## src/rtl/multicycle_control.sv

```systemverilog
// rtl/multicycle_control.sv - Moore control FSM for the shared multicycle MIPS datapath
//
// Sequences one memory, one ALU, IR, PC and register file through
// fetch/decode/execute/writeback for R-type, lw, sw and beq.
// Optional: define MULTICYCLE_JUMP_EN to add the JUMP state for opcode 000010.
//
// Ports:
//   clk, rstN       rising-edge clock, asynchronous active-low reset
//   opcode          IR[31:26], valid from DECODE onward
//   memReady        memory completes the current access this cycle
//   pcWrite, pcWriteCond, iorD, memRead, memWrite, irWrite,
//   memToReg, regDst, regWrite, ALUSrcA, ALUSrcB, ALUOp, pcSource
//                   datapath controls
//   illegalOp       one-cycle pulse in DECODE on an unsupported opcode
//   stateOut        current state encoding (debug)
//   instrCount      retired-instruction counter, wraps

module multicycle_control #(
  parameter int COUNT_WIDTH = 32
) (
  input  logic                   clk,
  input  logic                   rstN,
  input  logic [5:0]             opcode,
  input  logic                   memReady,
  output logic                   pcWrite,
  output logic                   pcWriteCond,
  output logic                   iorD,
  output logic                   memRead,
  output logic                   memWrite,
  output logic                   irWrite,
  output logic                   memToReg,
  output logic                   regDst,
  output logic                   regWrite,
  output logic                   ALUSrcA,
  output logic [1:0]             ALUSrcB,
  output logic [1:0]             ALUOp,
  output logic [1:0]             pcSource,
  output logic                   illegalOp,
  output logic [3:0]             stateOut,
  output logic [COUNT_WIDTH-1:0] instrCount
);

  localparam logic [5:0] OP_RTYPE = 6'b000000;
  localparam logic [5:0] OP_LW    = 6'b100011;
  localparam logic [5:0] OP_SW    = 6'b101011;
  localparam logic [5:0] OP_BEQ   = 6'b000100;
`ifdef MULTICYCLE_JUMP_EN
  localparam logic [5:0] OP_J     = 6'b000010;
`endif

  typedef enum logic [3:0] {
    S_FETCH   = 4'd0,
    S_DECODE  = 4'd1,
    S_MEMADR  = 4'd2,
    S_MEMRD   = 4'd3,
    S_MEMWB   = 4'd4,
    S_MEMWR   = 4'd5,
    S_EXECUTE = 4'd6,
    S_ALUWB   = 4'd7,
`ifdef MULTICYCLE_JUMP_EN
    S_BRANCH  = 4'd8,
    S_JUMP    = 4'd9
`else
    S_BRANCH  = 4'd8
`endif
  } state_t;

  localparam logic [COUNT_WIDTH-1:0] COUNT_ONE = {{(COUNT_WIDTH-1){1'b0}}, 1'b1};

  state_t                 state_q, state_d;
  logic [COUNT_WIDTH-1:0] count_q, count_d;

  logic       retire;
  logic       pc_write, pc_write_cond, ior_d, mem_read, mem_write, ir_write;
  logic       mem_to_reg, reg_dst, reg_write, alu_src_a, illegal_op;
  logic [1:0] alu_src_b, alu_op, pc_source;

  always_ff @(posedge clk or negedge rstN) begin
    if (!rstN) begin
      state_q <= S_FETCH;
      count_q <= '0;
    end else begin
      state_q <= state_d;
      count_q <= count_d;
    end
  end

  always_comb begin
    state_d       = S_FETCH;
    retire        = 1'b0;
    pc_write      = 1'b0;
    pc_write_cond = 1'b0;
    ior_d         = 1'b0;
    mem_read      = 1'b0;
    mem_write     = 1'b0;
    ir_write      = 1'b0;
    mem_to_reg    = 1'b0;
    reg_dst       = 1'b0;
    reg_write     = 1'b0;
    alu_src_a     = 1'b0;
    alu_src_b     = 2'b00;
    alu_op        = 2'b00;
    pc_source     = 2'b00;
    illegal_op    = 1'b0;

    case (state_q)
      S_FETCH: begin
        mem_read  = 1'b1;
        alu_src_b = 2'b01;
        // IR and PC+4 commit only on the cycle the read actually completes
        ir_write  = memReady;
        pc_write  = memReady;
        state_d   = memReady ? S_DECODE : S_FETCH;
      end
      S_DECODE: begin
        alu_src_b = 2'b11;
        case (opcode)
          OP_RTYPE:      state_d = S_EXECUTE;
          OP_LW, OP_SW:  state_d = S_MEMADR;
          OP_BEQ:        state_d = S_BRANCH;
`ifdef MULTICYCLE_JUMP_EN
          OP_J:          state_d = S_JUMP;
`endif
          default: begin
            illegal_op = 1'b1;
            state_d    = S_FETCH;
          end
        endcase
      end
      S_MEMADR: begin
        alu_src_a = 1'b1;
        alu_src_b = 2'b10;
        if (opcode == OP_LW)      state_d = S_MEMRD;
        else if (opcode == OP_SW) state_d = S_MEMWR;
        else                      state_d = S_FETCH;
      end
      S_MEMRD: begin
        mem_read = 1'b1;
        ior_d    = 1'b1;
        state_d  = memReady ? S_MEMWB : S_MEMRD;
      end
      S_MEMWB: begin
        reg_write  = 1'b1;
        mem_to_reg = 1'b1;
        retire     = 1'b1;
      end
      S_MEMWR: begin
        mem_write = 1'b1;
        ior_d     = 1'b1;
        retire    = memReady;
        state_d   = memReady ? S_FETCH : S_MEMWR;
      end
      S_EXECUTE: begin
        alu_src_a = 1'b1;
        alu_op    = 2'b10;
        state_d   = S_ALUWB;
      end
      S_ALUWB: begin
        reg_write = 1'b1;
        reg_dst   = 1'b1;
        retire    = 1'b1;
      end
      S_BRANCH: begin
        alu_src_a     = 1'b1;
        alu_op        = 2'b01;
        pc_write_cond = 1'b1;
        pc_source     = 2'b01;
        retire        = 1'b1;
      end
`ifdef MULTICYCLE_JUMP_EN
      S_JUMP: begin
        pc_write  = 1'b1;
        pc_source = 2'b10;
        retire    = 1'b1;
      end
`endif
      default: state_d = S_FETCH;
    endcase

    count_d = retire ? count_q + COUNT_ONE : count_q;
  end

  // Reset must silence every strobe at once, not at the next edge
  assign pcWrite     = rstN & pc_write;
  assign pcWriteCond = rstN & pc_write_cond;
  assign iorD        = rstN & ior_d;
  assign memRead     = rstN & mem_read;
  assign memWrite    = rstN & mem_write;
  assign irWrite     = rstN & ir_write;
  assign memToReg    = rstN & mem_to_reg;
  assign regDst      = rstN & reg_dst;
  assign regWrite    = rstN & reg_write;
  assign ALUSrcA     = rstN & alu_src_a;
  assign ALUSrcB     = rstN ? alu_src_b : 2'b00;
  assign ALUOp       = rstN ? alu_op    : 2'b00;
  assign pcSource    = rstN ? pc_source : 2'b00;
  assign illegalOp   = rstN & illegal_op;
  assign stateOut    = rstN ? state_q   : 4'd0;
  assign instrCount  = rstN ? count_q   : '0;

endmodule

```

## config.mk

```make
export PLATFORM = asap7
export DESIGN_NAME = multicycle_control
export DESIGN_NICKNAME = d
export VERILOG_FILES = /design/src/rtl/multicycle_control.sv
export SDC_FILE = /design/constraint.sdc
export NUM_CORES = 1
export LEC_CHECK = 0
export BUFFER_PORTS_ARGS = -buffer_cell BUFx2_ASAP7_75t_R
export CORE_MARGIN = 0.5
export CORE_UTILIZATION = 49
export CORNER = BC
export DETAILED_ROUTE_END_ITERATION = 10
export PLACE_DENSITY = 0.84
export SYNTH_ARGS = -nofsm -noshare
export SYNTH_HDL_FRONTEND = slang
export SYNTH_SLANG_ARGS = --single-unit
```

## constraint.sdc

```tcl
# times in ps, capacitances in fF
create_clock -name clk -period 230 [get_ports clk]
set_input_delay 46 -clock clk [delete_from_list [all_inputs] [get_ports clk]]
set_output_delay 46 -clock clk [all_outputs]
set_load 0.5 [all_outputs]
```

# Word level (Yosys, flattened, before mapping)

Index checks and enable logic that the tools add are counted.

Bits in registers: 36
Bits in latches: 0
RAM bits: 0
Memory bits (read-only): 0
Bits of input ports: 9
Output and inout bits: 53
Logic and storage cells: 60
Memories kept: 0

Add/subtract/negate cells: 1
Multipliers: 0
Divide/modulo/power cells: 0
Order comparisons: 0
Equal/unequal tests: 11
Shift-type cells: 0
Mux-type cells: 27
Bitwise logic cells: 10
Reduce and logical (&&, ||, !) cells: 9

Operator list:

| cell                                                                   | number |
|---|---|
| 32-bit by 1-bit adder with 32-bit output (second input constant)       | 1 |
| 32-bit two-way mux                                                     | 1 |
| 4-bit one-hot mux with 6 select lines                                  | 1 |
| 4-bit by 3-bit equality test with 1-bit output (second input constant) | 4 |
| 1-bit two-way mux                                                      | 13 |
| 6-bit equality test (second input constant)                            | 2 |
| 3-bit two-way mux                                                      | 4 |
| 4-bit one-hot mux with 3 select lines                                  | 1 |
| 1-bit bitwise AND                                                      | 10 |
| 4-bit by 2-bit equality test with 1-bit output (second input constant) | 2 |
| 2-bit OR reduction                                                     | 4 |
| 6-bit by 3-bit equality test with 1-bit output (second input constant) | 1 |
| 6-bit zero test                                                        | 1 |
| 2-bit two-way mux                                                      | 3 |
| 2-bit one-hot mux with 3 select lines                                  | 1 |
| 3-bit OR reduction                                                     | 2 |
| 4-bit by 1-bit equality test with 1-bit output (second input constant) | 1 |
| 4-bit equality test (second input constant)                            | 1 |
| 4-bit zero test                                                        | 1 |
| 4-bit two-way mux                                                      | 1 |
| 2-bit one-hot mux with 2 select lines                                  | 1 |
| 4-bit OR reduction                                                     | 1 |
| 1-bit one-hot mux with 2 select lines                                  | 1 |

# Longest topological paths before layout

Gate-level depths: netlist of the first run.

Depth in word-level cells: 5
Gate-level depth with buffers: 7
Gate-level depth less buffers: 5

# Worst setup path before layout of the first run

Ideal clock, no wire load.

Path type: register to register
Start point: register count_q[3]
End point: register count_q[15]
Library setup time: 14.7 ps
Data arrival time: 200.3 ps
Required time: 215.3 ps
Slack: 15.0 ps
Cell stages (with the launch flop): 6
Buffers on the path: 0
Clock period less this slack: 215.0 ps
Cells stage by stage: DFFASRHQNx1 OR5x1 OR3x1 OR5x1 OR3x1 XNOR2x2

Word-level cells in the longest chain between the ends: 1

Ends and longest elaborated chain:

| what                                     | line | text |
|---|---|---|
| start: declaration                       | 71   | `logic [COUNT_WIDTH-1:0] count_q, count_d;` |
| start signal: assignment                 | 84   | `count_q <= count_d;` |
| 32-bit by 1-bit adder with 32-bit output | 180  | `count_d = retire ? count_q + COUNT_ONE : count_q;` |

No other way between the ends.
A chain may end at the register's enable or synchronous reset.

# Final worst setup path of the first run

Start point: register state_q[3]
End point: output pcWrite

Word-level cells in the longest chain between the ends: 3

Ends and longest elaborated chain:

| what                     | line | text |
|---|---|---|
| start: declaration       | 70   | `state_t state_q, state_d;` |
| start signal: assignment | 83   | `state_q <= state_d;` |
| 4-bit zero test          | 106  | `case (state_q)` |
| 1-bit two-way mux        | 106  |  |
| 1-bit bitwise AND        | 184  | `assign pcWrite = rstN & pc_write;` |
| end: declaration         | 25   | `output logic pcWrite,` |

No other way between the ends.

==> run summary, run 1 <==
Status -> complete, no violations
CP Buf/Inv Count -> 2
Post-route ant nets -> 0
Crit path from -> state_q[3]
CP required -> 184 ps
Top-count cell post-synth -> AND2x2
N_diodes -> 0
Pwr Density -> 7770 nW/µm²
Area Growth Syn to Fin -> 24.2%
Clk buf depth -> 2
Global-route wire length before repair -> 1.10 mm
RSZ-0062 raised after global routing -> yes
Buffers on Ports -> 60
Reg2Reg Setup Slack -> 10 ps
DRC -> 0
# hold bufs at CTS -> 0
Tcrit/Tclk final -> 99.9%
Hold Crit Class -> in -> reg
1st-iter DRT viols -> 38
Hold path depth -> 2
Syn_area_per_cell -> 0.133 µm²
Yosys warns -> 1
Synth unique cells -> 25
Final Hold Vio Count -> 0
CP endpoint kind -> output port
Die X -> 9.48 µm
I/O pin count -> 62
FP Rows -> 31
Average routed wire per standard cell -> 1.56 µm
Compound-Gate Fraction of Synth Area -> 4.22%
Num CTS Buffers -> 5
CP max-delay cell -> DFFASRHQNx1
Worst Max-Slew Pin Slew -> 69.9 ps
Total grt overflow -> 0
Largest net degree at the start of global routing -> 41
Synth top cells by count -> AND2x2 (45), INVx1 (42), DFFASRHQNx1 (36), XNOR2x2 (24), OR5x1 (18)
Adder-cell share of the synthesized area -> 0%
Fin cells -> 427
Crit. path cell count -> 5
Reg-to-reg startpoint -> count_q[4]
Hold path startpoint -> opcode[2]
Tot GR Track Use -> 9.54%
Relative slew slack -> 78.2%
Max_cap viols -> 0
Max VDD drop -> 1.89 mV
Clock Latency Late Sink -> 38 ps
Post-DP HPWL -> 506 µm
Critical path launch point type -> register
Sequence of cells on the critical path -> BUFx3 > AND3x2 > AND3x1 > AND2x2 > BUFx2
CTS Sinks -> 36
Total chip power -> 0.340 mW
Top post-synthesis cells by area -> DFFASRHQNx1 (39%), AND2x2 (11%), XNOR2x2 (11%), OR5x1 (6.0%), INVx1 (5.2%)
Post-synthesis simple-gate area fraction -> 33.2%
Synth Cell Area -> 35.2 µm²
DP Cell Count -> 420
Critical path's top delay family -> simple AND/OR/NAND/NOR gates
Fin nets -> 376
CTS H-Tree Depth -> 2
Synthesized instance count -> 265
CTS clk-pin slew, worst paths -> 22 ps
Largest family of logic cells by synthesized area -> simple AND/OR/NAND/NOR gates
R2R cell count -> 5
Worst Path Max Fanout -> 6
Via count -> 2,747
Post-synthesis xor/xnor area fraction -> 14.8%
Vias per inst -> 6.43
Core ar. -> 70.5 µm²
Final min period -> 230 ps
Vias in the first global route -> 2,531
Async SR Flop Fraction -> 100%
Fmax -> 4350 MHz
Initial Util -> 50.0%
Share of layout cells above drive strength 1 -> 46.0%
Synth top area share -> 38.7%
Top_reg_cell synth -> DFFASRHQNx1
Yosys reg bits -> 36
GPL Wtd Cong -> 0.539
Drt pass-1 iters -> 2
Clock Skews -> 3.02 ps
Leakage Power -> 25.7 nW
Slew Limit Fails -> 0
Post-synth top area cell -> DFFASRHQNx1
Die H -> 9.48 µm
Slowest cell delay on critical path -> 47 ps
Die Footprint -> 89.8 µm²
Final Setup Violations -> 0
Part of the Yosys area used for sequential elements -> 38.7%
Data arrival, critical path -> 184 ps
CTS tree -> built
Critical path class -> reg -> out
Root buffer cell -> BUFx2
Final wirelength -> 668 µm
Fillers -> 396
stage by stage:
step / utilization [%] / setup slack, ps / hold WS, ps / setup TNS, ps / area (µm²)
after global routing: 62.1 / -4.89 / 20.4 / -17.2 / 43.8
after CTS: 62.0 / 1.28 / 22.6 / 0 / 43.7
after global placement: 61.2 / 18.8 / 42.3 / 0 / 43.1
after floorplan: - / 15.0 / 29.1 / 0 / 36.8
after detailed placement: 61.2 / 15.6 / 41.8 / 0 / 43.1
final: 62.1 / 0.284 / 22.9 / 0 / 43.8
state kept, by name, summed over array words and instances, names as in the netlist:
register,flops
count_q,32
state_q,4
power by group:
group | internal (mW) | switching (mW)
sequential | 0.150 | 0.00501
combinational | 0.0416 | 0.0432
clock | 0.0296 | 0.0703
total | 0.222 | 0.119
layout by cell type, fill, tap and decap left out, drive strengths merged:
cell type,instances
AND4,4
TIELO,1
OAI21,2
AO221,2
OR5,18
INV,42
XOR2,2
OA21,2
OA211,1
NOR2,2
OR3,16
AOI21,1
DFFASRHQN,36
OR4,21
BUF,82
AND3,9
AND2,45
AO21,6
TIEHI,36
XNOR2,30
AND5,2
OR2,5
metal layers:
metal	part of all wire [%]	wire (µm)	global-route usage, %	up-vias
M7	0	0	0	-
M6	0	0	0	0
M5	2.4	16	2.17	0
M4	11	72	3.25	32
M3	51	344	19.9	199
M2	35	233	21.0	1475
M1	-	-	-	1041
worst paths after layout:
check / endpoint
min in group asynchronous: state_q[2]
worst min-delay path: state_q[3]
worst max-delay path: pcWrite
max in group asynchronous: count_q[10]
worst min register to register: count_q[31]
worst max register to register: count_q[15]
worst reg2reg max path: stages, from the launching register on:
cell         delay (ps)
DFFASRHQNx1          53
OR5x1                36
OR3x1                30
OR5x1                43
OR3x1                24
XNOR2x2              21
cell families (layout without fill, tap and decap cells):
kind of cell | Yosys count | in the layout
AOI/OAI and AO/OA | 14 | 14
buffers and inverters | 59 | 124
DFF | 36 | 36
other | 2 | 37
xor gates and xnor gates | 32 | 32
and+or+nand+nor | 122 | 122
timing repair:
item | in CTS | in global routing
pin swaps | 0 | 0
gates resized for setup | 2 | 1
setup buffers | 2 | 0
endpoints found under the setup margin | 4 | 4
final cells by class:
cell class / instances / area (µm²) / area share, %
multi-input combinational: 168 / 18.5 / 42.3
sequential: 36 / 13.6 / 31.2
timing repair buffer: 77 / 5.99 / 13.7
inverter: 42 / 1.84 / 4.20
tap: 62 / 1.81 / 4.13
tie: 37 / 1.62 / 3.70
clock buffer: 5 / 0.365 / 0.833
Note: power is estimated with default switching activity, not from simulation.
==> run 2: changes to the inputs <==
==> constraint.sdc (replaced) <==
# times in ps, capacitances in fF
create_clock -name clk -period 270 [get_ports clk]
set_input_delay 54 -clock clk [delete_from_list [all_inputs] [get_ports clk]]
set_output_delay 54 -clock clk [all_outputs]
set_load 0.5 [all_outputs]
==> run 2 against run 1 <==
Effect of this change:
- utilization is 0.83 points lower
- sequential power fell by 12%
- non-clock buffer count shrank 10
- final area down 1.3%
- worst setup slack better by 11 ps
- critical path type unchanged
- via count decreased by 2.9%
- sequential share of layout area rose by 0.42 points
- register-to-register slack improved by 31 ps
==> run summary, run 2 (synthesis gave the netlist of run 1 again) <==
Status -> complete, no violations
Tot GR Track Use -> 9.22% (-0.32 points)
M3 wire length -> 335 µm (-2.6%)
CTS clk-pin slew, worst paths -> 25 ps (+3 ps)
GPL Wtd Cong -> 0.528 (-2.0%)
Largest net degree at the start of global routing -> 50 (+22%)
1st-iter DRT viols -> 51 (+34%)
Commonest non-fill, non-tap cell in the layout -> BUFx2
Num CTS Buffers -> 5 (unchanged)
Die H -> 9.48 µm (unchanged)
Reg2Reg Setup Slack -> 41 ps (+31 ps)
DRC -> 0 (unchanged)
Final Hold Vio Count -> 0 (unchanged)
Tcrit/Tclk final -> 95.9%
Critical path class -> reg -> out
Final Worst Setup Slack -> 11.2 ps (+10.9 ps)
Slowest cell delay on critical path -> 61 ps (+14 ps)
Root buffer cell -> BUFx2
Top Registers -> count_q (32), state_q (4)
Data arrival, critical path -> 205 ps (+21 ps)
Hold Crit Class -> in -> async
Initial Util -> 50.0% (unchanged)
Pwr Density -> 7440 nW/µm² (-4.3%)
Vias per inst -> 6.35 (-1.3%)
Fmax -> 3860 MHz
Fin nets -> 366 (-2.7%)
Die X -> 9.48 µm (unchanged)
Buffers on Ports -> 60 (unchanged)
I/O pin count -> 62 (unchanged)
Reg2reg end -> count_q[15]
Vias in the first global route -> 2,539 (+0.32%)
DP Cell Count -> 410 (-2.4%)
Max VDD drop -> 2.15 mV (+14%)
Final setup TNS -> 0 ps (unchanged)
Max reg flops -> 32 (unchanged)
Worst Max-Slew Pin Slew -> 54.0 ps (-15.9 ps)
Critical path's top delay family -> flip-flops
CP endpoint kind -> output port
Dpl ws -> 47.2 ps (+31.6 ps)
Core ar. -> 70.5 µm² (unchanged)
CTS H-Tree Depth -> 2 (unchanged)
Relative slew slack -> 83.1% (+5.0 points)
Fin cells -> 420 (-1.6%)
Average routed wire per standard cell -> 1.53 µm (-2.1%)
Drt pass-1 iters -> 3 (+1)
Global-route wire length before repair -> 1.07 mm (-2.6%)
CP max-delay cell -> DFFASRHQNx1
Final Setup Violations -> 0 (unchanged)
CTS tree -> built
Final wirelength -> 643 µm (-3.7%)
Worst Path Max Fanout -> 7 (+1)
CP Buf/Inv Count -> 2 (unchanged)
Most flops, register -> count_q
Most frequent cells in the layout -> BUFx2 (66), AND2x2 (45), INVx1 (42)
Sequence of cells on the critical path -> INVx1 > AND4x1 > AO21x1 > AND2x2 > BUFx2
Max_cap viols -> 0 (unchanged)
Share of layout cells above drive strength 1 -> 44.7% (-1.3 points)
# hold bufs at CTS -> 0 (unchanged)
Via count -> 2,667 (-2.9%)
WL M2 -> 225 µm (-3.4%)
Clock Skews -> 4.20 ps (+1.18 ps)
CTS Sinks -> 36 (unchanged)
Clock Latency Late Sink -> 39 ps (about the same)
Reg-to-reg startpoint -> count_q[3]
RSZ-0062 raised after global routing -> no
M4 wire len -> 59 µm (-18%)
Final core occ -> 61.2% (-0.83 points)
Fin Hold WS -> 16.0 ps (-6.89 ps)
R2R cell count -> 5 (unchanged)
Final min period -> 259 ps
Area Growth Syn to Fin -> 22.6%
FP Rows -> 31 (unchanged)
Total grt overflow -> 0 (unchanged)
Critical path launch point type -> register
Post-DP HPWL -> 484 µm (-4.4%)
CP required -> 216 ps (+32 ps)
Leakage Power -> 24.6 nW (-4.2%)
Slew Limit Fails -> 0 (unchanged)
N_diodes -> 0 (unchanged)
Post-route ant nets -> 0 (unchanged)
Die Footprint -> 89.8 µm² (unchanged)
Clk buf depth -> 2 (unchanged)
==> run 2: cell types whose count changed in the layout (fill, tap and decap cells not counted) <==
cell | previous run | this run
BUFx2 | 64 | 66
AND3x1 | 8 | 9
AND2x4 | 1 | 0
BUFx3 | 16 | 5
AND2x2 | 44 | 45
AND3x2 | 1 | 0
INVx3 | 0 | 1
BUFx12 | 0 | 1
==> run 2: worst max-delay path by stage <==
stage	cells after the start	endpoint	start
global route	5	memRead	state_q[1]
finish	5	memRead	state_q[1]
detailed placement	5	count_q[15]	count_q[3]
global placement	5	count_q[15]	count_q[3]
floorplan	5	count_q[15]	count_q[3]
CTS	5	memRead	state_q[1]
==> run 2: layout make-up <==
class | instances | area, µm²
fill | 384 | 27.3
multi-input combinational | 168 | 18.4
sequential | 36 | 13.6
timing repair buffer | 67 | 5.10
inverter | 42 | 1.84
tap | 62 | 1.81
tie | 37 | 1.62
clock buffer | 7 | 0.671
clock inverter | 1 | 0.0729
==> run 2: metal layers <==
layer / track usage, % / vias to the layer above / share of wire, %
M5: 2.85 / 0 / 3.4
M6: 0 / 0 / 0
M2: 20.6 / 1421 / 35
M3: 19.1 / 186 / 52
M4: 2.37 / 34 / 9.2
M7: 0 / - / 0
M1: - / 1026 / -
==> run 2: stage by stage <==
step / area [µm²] / total power [mW]
finish: 43.2 / 0.321
global route: 43.2 / 0.332
CTS: 43.0 / 0.322
detailed placement: 42.3 / 0.200
global placement: 42.3 / 0.199
floorplan: 36.8 / 0.182
==> run 2: timing repair <==
action	in CTS	in global routing
resized for setup	0	0
setup buffers	0	2
endpoints found under the setup margin	0	1
==> run 2: power by group <==
group | total (mW) | switching, mW | internal, mW
Clock | 0.124 | 0.0678 | 0.0567
Sequential | 0.136 | 0.00781 | 0.128
Combinational | 0.0608 | 0.0311 | 0.0296
Total | 0.321 | 0.107 | 0.214
==> run 3: changes to the inputs <==
==> constraint.sdc (replaced) <==
# times in ps, capacitances in fF
create_clock -name clk -period 290 [get_ports clk]
set_input_delay 58 -clock clk [delete_from_list [all_inputs] [get_ports clk]]
set_output_delay 58 -clock clk [all_outputs]
set_load 0.5 [all_outputs]
==> run 3 against run 2 <==
Effect of this change:
- worst setup slack improved by 13 ps
- combinational power decreased by 11%
- register-to-register slack improved by 14 ps
- non-clock buffer count decreased by 3
- clock-buffer cell count unchanged
- sequential share of layout area increased by 0.25 points
- total power decreased by 8.7%
- largest cell class unchanged
- largest power group unchanged
==> run summary, run 3 (synthesis gave the netlist of run 1 again) <==
Fin nets -> 363 (-0.82%)
Average routed wire per standard cell -> 1.60 µm (+4.4%)
GPL Wtd Cong -> 0.536 (+1.5%)
Share of layout cells above drive strength 1 -> 44.1% (-0.62 points)
Data arrival, critical path -> 208 ps (+4 ps)
I/O pin count -> 62 (unchanged)
Fin cells -> 416 (-0.95%)
Tot GR Track Use -> 9.34% (+0.12 points)
Fmax -> 3750 MHz
RSZ-0062 raised after global routing -> no
Setup repair bufs after CTS -> 0 (unchanged)
CTS clk-pin slew, worst paths -> 24 ps (about the same)
Buffers on Ports -> 60 (unchanged)
Die Footprint -> 89.8 µm² (unchanged)
1st-iter DRT viols -> 46 (-9.8%)
Die X -> 9.48 µm (unchanged)
Relative slew slack -> 79.6% (-3.5 points)
CTS tree -> built
DP Cell Count -> 409 (-0.24%)
Die H -> 9.48 µm (unchanged)
DRC -> 0 (unchanged)
Slew Limit Fails -> 0 (unchanged)
Critical path launch point type -> register
Post-DP HPWL -> 503 µm (+4.0%)
Final wirelength -> 665 µm (+3.4%)
Final Hold Vio Count -> 0 (unchanged)
# hold bufs at CTS -> 0 (unchanged)
Fin Hold WS -> 23.0 ps (+7.03 ps)
CP required -> 232 ps (+16 ps)
Largest net degree at the start of global routing -> 44 (-12%)
Core ar. -> 70.5 µm² (unchanged)
CTS Sinks -> 36 (unchanged)
Clock Skews -> 3.76 ps (-0.444 ps)
Pwr Density -> 6840 nW/µm² (-8.0%)
Worst Path Max Fanout -> 9 (+2)
Hold Crit Class -> in -> async
Design Area, Final -> 42.8 µm² (-0.78%)
Final setup TNS -> 0 ps (unchanged)
Final core occ -> 60.8% (-0.48 points)
CP endpoint kind -> output port
Post-route ant nets -> 0 (unchanged)
Most flops, register -> count_q
Fillers -> 379 (-1.3%)
Max_cap viols -> 0 (unchanged)
Clock Latency Late Sink -> 38 ps (about the same)
Leakage Power -> 24.2 nW (-1.8%)
CTS H-Tree Depth -> 2 (unchanged)
Num CTS Buffers -> 5 (unchanged)
Max VDD drop -> 1.99 mV (-7.1%)
Final min period -> 266 ps
Cts repair resizes -> 0 (unchanged)
Drt pass-1 iters -> 3 (unchanged)
FP Rows -> 31 (unchanged)
Vias in the first global route -> 2,518 (-0.83%)
Via count -> 2,671 (+0.15%)
Global-route wire length before repair -> 1.08 mm (+0.93%)
Commonest non-fill, non-tap cell in the layout -> BUFx2
Max reg flops -> 32 (unchanged)
Vias per inst -> 6.42 (+1.1%)
Total grt overflow -> 0 (unchanged)
Worst Max-Slew Pin Slew -> 65.2 ps (+11.2 ps)
Register area -> 13.6 µm² (unchanged)
Tcrit/Tclk final -> 91.8%
Root buffer cell -> BUFx2
Dpl ws -> 61.9 ps (+14.7 ps)
Status -> complete, no violations
Area Growth Syn to Fin -> 21.6%
N_diodes -> 0 (unchanged)
Total chip power -> 0.293 mW (-8.7%)
Most frequent cells in the layout -> BUFx2 (66), AND2x2 (45), INVx1 (42)
Final Worst Setup Slack -> 23.7 ps (+12.5 ps)
Area after DPL -> 42.2 µm² (-0.21%)
Critical path class -> reg -> out
Multi-input logic area -> 18.4 µm² (unchanged)
Initial Util -> 50.0% (unchanged)
Final Setup Violations -> 0 (unchanged)
Clk buf depth -> 2 (unchanged)
Top Registers -> count_q (32), state_q (4)
==> run 3: routing by layer <==
metal / GRT usage (%) / up-vias / wire [µm]
M1: - / 1019 / -
M2: 20.3 / 1416 / 229
M3: 19.6 / 205 / 344
M5: 2.12 / 0 / 17
M4: 3.39 / 31 / 73
M6: 0 / 0 / 0
M7: 0 / - / 0
==> run 3: area by class of cell <==
class	count	area share (%)
Clock buffer	7	1.57
Sequential cell	36	31.9
Tap cell	62	4.22
Timing Repair Buffer	64	11.3
Multi-Input combinational cell	168	43.0
Inverter	42	4.29
Tie cell	37	3.78
==> run 3: power by group <==
part | switching (mW) | total (mW) | leakage, nW | internal (mW)
Clock | 0.0601 | 0.111 | 0.489 | 0.0509
Combinational | 0.0276 | 0.0544 | 20.0 | 0.0268
Sequential | 0.00853 | 0.128 | 3.70 | 0.119
Total | 0.0962 | 0.293 | 24.2 | 0.197
==> run 3: worst max-delay path: stages, from the launching register on <==
cell and delay, ps:
DFFASRHQNx1 64, INVx1 28, AND4x1 36, AO21x1 15, AND2x2 14, BUFx2 12
==> run 3: final timing paths <==
kind | slack [ps] | to | cells past startpoint | start
max in group asynchronous | 213 | count_q[13] | 2 | rstN
min | 23 | count_q[1] | 1 | rstN
min reg2reg | 42 | count_q[31] | 2 | count_q[31]
min in group clk | 34 | state_q[3] | 2 | opcode[2]
max reg2reg | 56 | count_q[17] | 6 | state_q[0]
max | 24 | memRead | 5 | state_q[0]
